$ cat src/rtl/fgen.sv
// fgen: host-programmed write sequencer.
// Plays a table of delayed slave-bus writes per trigger.
module fgen #(
  parameter int NENT = 32
) (
  input  logic        clk,
  input  logic        rst_n,
  input  logic        trig,
  input  logic [31:0] lb_data,
  input  logic [15:0] lb_addr,
  input  logic        lb_write,
  output logic [31:0] lbo_data,
  output logic [15:0] lbo_addr,
  output logic        lbo_write,
  output logic        collision
);
  localparam int          IW   = $clog2(NENT);
  localparam logic [11:0] ELIM = 12'(2 * NENT);
  localparam logic [8:0]  LMAX = 9'(NENT);

  typedef enum logic {IDLE, PLAY} st_t;

  st_t         st_q, st_d;
  logic        en_q, en_d;
  logic [8:0]  len_q, len_d;
  logic [8:0]  plen_q, plen_d;
  logic [8:0]  idx_q, idx_d;
  logic        arm_q, arm_d;
  logic [15:0] cnt_q, cnt_d;
  logic [31:0] lbo_data_q, lbo_data_d;
  logic [15:0] lbo_addr_q, lbo_addr_d;
  logic        lbo_write_q, lbo_write_d;
  logic        coll_q, coll_d;
  logic        fire;

  logic [31:0] ta [NENT];
  logic [31:0] tb [NENT];

  logic          ctrl_hit, ent_hit, ent_wr;
  logic [IW-1:0] ent_idx;
  logic [8:0]    len_in;
  logic [31:0]   cur_a, cur_b;
  logic [15:0]   cur_dly;

  assign ctrl_hit = lb_write && (lb_addr == 16'h0000);
  assign ent_hit  = lb_write && (lb_addr[15:12] == 4'h1)
                 && (lb_addr[11:0] < ELIM);
  assign ent_wr   = ent_hit && (st_q == IDLE);
  assign ent_idx  = lb_addr[IW:1];
  assign len_in   = lb_data[8:0];
  assign cur_a    = ta[idx_q[IW-1:0]];
  assign cur_b    = tb[idx_q[IW-1:0]];
  assign cur_dly  = cur_a[31:16];

  assign lbo_data  = lbo_data_q;
  assign lbo_addr  = lbo_addr_q;
  assign lbo_write = lbo_write_q;
  assign collision = coll_q;

  // Entry table: written only while idle, never reset.
  always_ff @(posedge clk) begin
    if (ent_wr) begin
      if (lb_addr[0]) tb[ent_idx] <= lb_data;
      else            ta[ent_idx] <= lb_data;
    end
  end

  // Next state: CTRL decode, start, per-entry arm/count/fire.
  always_comb begin
    st_d        = st_q;
    en_d        = en_q;
    len_d       = len_q;
    plen_d      = plen_q;
    idx_d       = idx_q;
    arm_d       = arm_q;
    cnt_d       = cnt_q;
    lbo_data_d  = lbo_data_q;
    lbo_addr_d  = lbo_addr_q;
    lbo_write_d = 1'b0;
    coll_d      = 1'b0;
    fire        = 1'b0;
    if (ctrl_hit) begin
      en_d  = lb_data[31];
      len_d = (len_in > LMAX) ? LMAX : len_in;
    end
    unique case (st_q)
      IDLE: begin
        if (trig && en_q && (len_q != 9'd0)) begin
          st_d   = PLAY;
          plen_d = len_q;
          idx_d  = 9'd0;
          arm_d  = 1'b1;
        end
      end
      PLAY: begin
        coll_d = trig | ent_hit;
        if (arm_q) begin
          if (idx_q == plen_q) begin
            st_d  = IDLE;
            arm_d = 1'b0;
          end else if (cur_dly == 16'd0) begin
            fire = 1'b1;
          end else begin
            cnt_d = cur_dly - 16'd1;
            arm_d = 1'b0;
          end
        end else if (cnt_q == 16'd0) begin
          fire = 1'b1;
        end else begin
          cnt_d = cnt_q - 16'd1;
        end
        if (fire) begin
          lbo_write_d = 1'b1;
          lbo_addr_d  = cur_a[15:0];
          lbo_data_d  = cur_b;
          idx_d       = idx_q + 9'd1;
          arm_d       = 1'b1;
        end
      end
      default: ;
    endcase
  end

  // State and output registers, cleared at once by reset.
  always_ff @(posedge clk or negedge rst_n) begin
    if (!rst_n) begin
      st_q        <= IDLE;
      en_q        <= 1'b0;
      len_q       <= 9'd0;
      plen_q      <= 9'd0;
      idx_q       <= 9'd0;
      arm_q       <= 1'b0;
      cnt_q       <= 16'd0;
      lbo_data_q  <= 32'd0;
      lbo_addr_q  <= 16'd0;
      lbo_write_q <= 1'b0;
      coll_q      <= 1'b0;
    end else begin
      st_q        <= st_d;
      en_q        <= en_d;
      len_q       <= len_d;
      plen_q      <= plen_d;
      idx_q       <= idx_d;
      arm_q       <= arm_d;
      cnt_q       <= cnt_d;
      lbo_data_q  <= lbo_data_d;
      lbo_addr_q  <= lbo_addr_d;
      lbo_write_q <= lbo_write_d;
      coll_q      <= coll_d;
    end
  end
endmodule

$ cat config.mk
export PLATFORM = asap7
export DESIGN_NAME = fgen
export DESIGN_NICKNAME = d
export VERILOG_FILES = /design/src/rtl/fgen.sv
export SDC_FILE = /design/constraint.sdc
export NUM_CORES = 2
export LEC_CHECK = 0
export BUFFER_PORTS_ARGS = -buffer_cell BUFx4_ASAP7_75t_R
export CAP_MARGIN = 25
export CORE_MARGIN = 0.75
export CORE_UTILIZATION = 60
export CORNER = TC
export CTS_CLUSTER_SIZE = 14
export DETAILED_ROUTE_END_ITERATION = 7
export PLACE_DENSITY = 0.86
export SLEW_MARGIN = 20
export SYNTH_ARGS = -nofsm -noshare
export SYNTH_HDL_FRONTEND = slang
export SYNTH_SLANG_ARGS = --single-unit
export TNS_END_PERCENT = 10
$ cat constraint.sdc
# times in ps, capacitances in fF
create_clock -name clk -period 800 [get_ports clk]
set_input_delay 160 -clock clk [delete_from_list [all_inputs] [get_ports clk]]
set_output_delay 160 -clock clk [all_outputs]
set_load 5 [all_outputs]
* After elaboration in Yosys (flattened, before gate mapping) *
Memories as Yosys holds them, arrays and structs flattened. A register that Yosys moved wholly into a read port is not among the register bits.
Cells that the tools add are included.

storage, ports and cells
  word-level logic and storage cells = 71
  bits of input ports = 52
  RAM bits = 2048
  memories kept = 2
  output and inout bits = 50
  bits in registers = 64

memory list
  memory  depth  width  read ports  clocked after Yosys merged registers in  wr ports  line  text
  ta      32     32     1           0                                        1         36    logic [31:0] ta [NENT];
  tb      32     32     1           1                                        1         37    logic [31:0] tb [NENT];

operators by class
  $add $sub $neg = 3
  mux-type cells = 30
  equality and inequality tests = 7
  order comparisons = 2
  reduce and logical (&&, ||, !) cells = 15
  bitwise logic cells = 2

operators by type and width
  kind                                                                              count
  16-bit two-way mux                                                                4
  16-bit zero test                                                                  3
  16-bit by 1-bit subtractor with 16-bit output (second input constant)             2
  9-bit two-way mux                                                                 3
  1-bit two-way mux                                                                 20
  9-bit case mux with 2 select lines                                                1
  12-bit by 7-bit < comparator with 1-bit output (second input constant)            1
  9-bit by 1-bit adder with 9-bit output (second input constant)                    1
  9-bit == test                                                                     1
  9-bit by 6-bit greater-than comparator with 1-bit output (second input constant)  1
  9-bit nonzero test                                                                1
  1-bit logical AND                                                                 6
  2-bit inequality test (second input constant)                                     3
  2-bit AND reduction                                                               3
  4-bit by 1-bit == test with 1-bit output (second input constant)                  1
  2-bit by 1-bit inequality test with 1-bit output (second input constant)          2
  1-bit case mux with 2 select lines                                                2
  4-bit AND reduction                                                               1
  1-bit zero test                                                                   1
  1-bit inverter                                                                    1
  1-bit OR                                                                          1

* Longest topological paths before layout *
An unclocked memory read counts as a cell.

  depth in word-level cells = 8
  mapped depth = 16
  mapped depth without buffers = 10

* Worst setup path after synthesis *
OpenSTA, ideal clock, no wires.

  path kind = input-to-reg
  start point = input lb_addr[15]
  end point = memory tb[29][10]
  setup time = 5.8 ps
  setup slack = 289.6 ps
  path buffers = 3
  stages = 11
  data required time = 794.2 ps
  arrival time = 504.6 ps
  cells stage by stage = OR4x1 OR4x1 NOR2x1 AND3x1 BUFx2 AND3x1 AND4x1 BUFx2 BUFx2 NOR2x1 AO21x1

on the way
  cells in the longest elaborated chain, start to end = 6

ends and longest elaborated chain
  item                                      line  text
  start: declaration                        10    input logic [15:0] lb_addr,
  4-bit by 1-bit == test with 1-bit output  46    assign ent_hit = lb_write && (lb_addr[15:12] == 4'h1)
  1-bit logical AND                         46
  1-bit logical AND                         47    && (lb_addr[11:0] < ELIM);
  1-bit logical AND                         48    assign ent_wr = ent_hit && (st_q == IDLE);
  1-bit two-way mux                         62    if (ent_wr) begin
  1-bit two-way mux (implied by the code)   63    if (lb_addr[0]) tb[ent_idx] <= lb_data;
  end: declaration                          37

No other way between the ends.

* Worst setup path after layout *
  start point = register idx_q[1]
  end point = register lbo_data_q[22] (netlist: lbo_data[22]) (read register of tb)

on the way
  cells in the longest elaborated chain, start to end = 7
  elaborated cells on any way between the ends = 8
  those cells by class = 1 x eq/ne; 4 x mux; 2 x reduce/logical; 1 x memory

ends and longest elaborated chain
  item                           line  text
  start: declaration             27    logic [8:0] idx_q, idx_d;
  start signal: assignment       143   idx_q <= idx_d;
  memory 32 x 32 bit             -
  16-bit zero test               101   end else if (cur_dly == 16'd0) begin
  1-bit two-way mux              101
  1-bit two-way mux              98    if (idx_q == plen_q) begin
  1-bit two-way mux              97    if (arm_q) begin
  1-bit two-way mux              86    unique case (st_q)
  2-bit AND reduction (no line)  -
  end: declaration               30    logic [31:0] lbo_data_q, lbo_data_d;

Parallel ways exist; a longest one is shown, timed or not. The select of a mux whose other input is x is not followed.
A chain may end at the register's enable or synchronous reset.

==> run metrics <==
Netlist cell types=45; WS Path Type=reg2reg; DRT Wirelength=34.05 mm; failing checks=max-slew violations; Final Hold Fails=0; internal power=5.460 mW; Starting DRT DRC Count=2736; Area Growth Syn to Fin=3.703%; H-tree depth=4; post-synth top area cell=DFFHQNx1; first-pass detailed-route iteration total=4; Mapped Cells=11500; switching pwr=between 1 and 1.5 mW; clock slew at reported path FFs=13 ps; max_slew headroom=-0.03682; Min Hold Slack=55.72 ps; cts bufs inserted=170; Max Clk Rate=1429 MHz; worst min-delay path class=in2async; gpl congestion=0.6302; DRC Markers=0; # clock sinks=2138; post-CTS setup buffers=0; crit-path max FO=49; largest net degree at the start of global routing=~160; part of the power in registers=0.466; total gr overflow=0; WP buf/inv=3; CP Capture Type=flip-flop; Post-Synthesis Mean Instance Area=around 0.13 um^2; WL M2=10.80 mm; nets@finish=11000; Filler cells=10740; antenna diode count=0; WL M3=~17 mm; WP data required=888 ps; die area=approximately 0.0026 mm^2; synth top area cells=DFFHQNx1 41%, AO21x1 17%, NOR2x1 12%, BUFx2 5.4%, AND2x2 4.4%; synth warn=1; Lkg Pwr=around 1600 nW; most common flop cell mapped by yosys=DFFHQNx1; # setup viols final=0; Least-Margin Pin Slew=around 330 ps; most common cell after layout, fill and taps aside=AO21x1; die height=50.75 um; CP Launch Type=flip-flop; Slowest-stage cell, CP=OA211x2; crit path DAT=787 ps; CTS Hold Bufs=0; Min Clock Period, post-route=699.6 ps; Via density=8.739; global-route wire length before repair=50.72 mm; Setup TNS Final=0 ps; MaxCap Viol Count=0; die extent in x=between 50 and 60 um; WL/cell=2.977 um; post-synth top area share=0.4103; sw frac=0.1957; Worst Clk Skew=18.78 ps; outcome=finished, violations left; maximum vdd drop=2.919 mV; max-slew violations=18; initial core utilization=0.6020; commonest cells after routing, fill and taps aside=2830 x AO21x1, 2053 x NOR2x1, 2048 x DFFHQNx1; area of the core=0.002417 mm^2; fraction of the yosys area taken by sequential cells=0.4338; crit path cell chain=BUFx6f -> BUFx3 -> OA211x2 -> OA211x2 -> OR3x1 -> AOI22x1 -> AND5x1 -> AOI21x1 -> BUFx3 -> OA21x2 -> AOI21x1; fin crit share=0.8745; Tot GR Track Use=0.1535; flops & latches, synth=between 2000 and 2500; DP HPWL=19.81 mm; number of I/O port buffers=101; crit-path max cell delay=approximately 86 ps; Power Density=4500 mW/mm^2; async set-reset flop share out of synthesis=0.04210; delay-heaviest family, CP=compound AO/OA/AOI/OAI gates; vias in the first global route=roughly 90000; Cell Rows=approximately 180; Clock Latency Late Sink=128 ps; vias=about 100000; Clock Path Buffers=3; share of layout cells above drive strength 1=0.2071; CTS Root Buffer Type=BUFx16f; antenna viol nets, final=0; number of placed I/O pins=102; CTS tree=done; CTS-repair resized insts=0; combinational power share=0.032; Netlist Area Pre-Place=0.001455 mm^2; clock share of power=0.502; M4 WL=5.056 mm; RSZ-0062 raised after global routing=false
[metal layers]
metal,share of wire,track usage
M2,0.32,0.3507
M4,0.15,0.03310
M7,0,0
M5,0.027,0.02785
M3,0.51,0.3320
M6,0.00044,0
[path summary, 6_finish.rpt]
| path | start | end | slack (ps) | depth (start not counted) |
|---|---|---|---|---|
| worst max register to register | idx_q[1]$_DFFE_PN0P_ | lbo_data[22]$_DFFE_PN0P_ | 100 | 11 |
| worst min-delay path | rst_n | lbo_data[8]$_DFFE_PN0P_ | 56 | 1 |
| worst min register to register | plen_q[5]$_DFFE_PN0P_ | plen_q[5]$_DFFE_PN0P_ | 60 | 1 |
| min in group clk | plen_q[5]$_DFFE_PN0P_ | plen_q[5]$_DFFE_PN0P_ | 60 | 1 |
| worst max-delay path | idx_q[1]$_DFFE_PN0P_ | lbo_data[22]$_DFFE_PN0P_ | 100 | 11 |
| max in group asynchronous | rst_n | cnt_q[2]$_DFFE_PN0P_ | 574 | 2 |
[power by group through the flow]
stage,Combinational [mW],Clock [mW],Sequential (mW)
3_5_place_dp,0.209,0,3.25
3_3_place_gp,0.205,0,3.25
4_1_cts,0.209,3.40,3.17
6_report,0.218,3.41,3.17
5_1_grt,0.224,3.50,3.16
2_1_floorplan,0.180,0,3.25
[kinds of logic (layout without fill, tap and decap cells)]
family / Yosys count / count (layout) / synth area share
compound gates: 3947 / 3947 / 0.2620
simple gates: 3803 / 3803 / 0.2300
flops: 2138 / 2138 / 0.4338
buf+inv: 1592 / 986 / 0.07217
xor+xnor: 18 / 18 / 0.002004
other cells: 1 / 90 / 0.00003005
[cell usage after synthesis (77+ instances only)]
library cell,n
AOI21x1,77
DFFHQNx1,2048
OAI21x1,105
NAND2x1,428
OA21x2,288
INVx1,447
OR2x2,180
OR3x1,230
AO21x1,2831
BUFx2,1088
AND2x2,725
OA211x2,485
DFFASRHQNx1,90
AND3x1,124
NOR2x1,2053
[layout make-up]
type / instances / area, um^2 / share of cell area
clock inverters: 8 / 1.618 / 0.001072
repair buffers: 326 / 41.31 / 0.02737
clock buffers: 202 / 78.76 / 0.05218
multi-input cells: 7768 / 719.0 / 0.4764
inverters: 450 / 20.05 / 0.01328
well taps: 456 / 13.30 / 0.008810
tie cells: 90 / 3.937 / 0.002608
flip-flops and latches: 2138 / 631.3 / 0.4183
[flip-flops by register name, summed over array words and instances (netlist names)]
signal and flops:
ta 1024, tb 1024, lbo_data 32, cnt_q 16, lbo_addr 16, idx_q 9, len_q 6, plen_q 6
arm_q 1, collision 1, en_q 1, lbo_write 1, st_q 1
[worst register-to-register path, delay by kind of cell, from the launching register on]
kind	cells	stage delay, ps
AO/OA/AOI/OAI	6	306
buffers and inverters	3	187
flip-flops	1	84
AND/OR/NAND/NOR	2	89
[metrics by stage]
step           cell area, um^2  setup slack (ps)  std cells  power, mW    util
6_report                  1509             100.4      11440      6.791  0.6243
5_1_grt                   1509             106.6      11440      6.884  0.6243
4_1_cts                   1505             138.3      11430      6.775  0.6224
3_5_place_dp              1424             149.3      11220      3.459  0.5891
3_3_place_gp              1422             157.2      11210      3.455  0.5884
2_1_floorplan             1459             289.6      11590      3.426       -
Note: power is estimated with default switching activity, not from simulation.
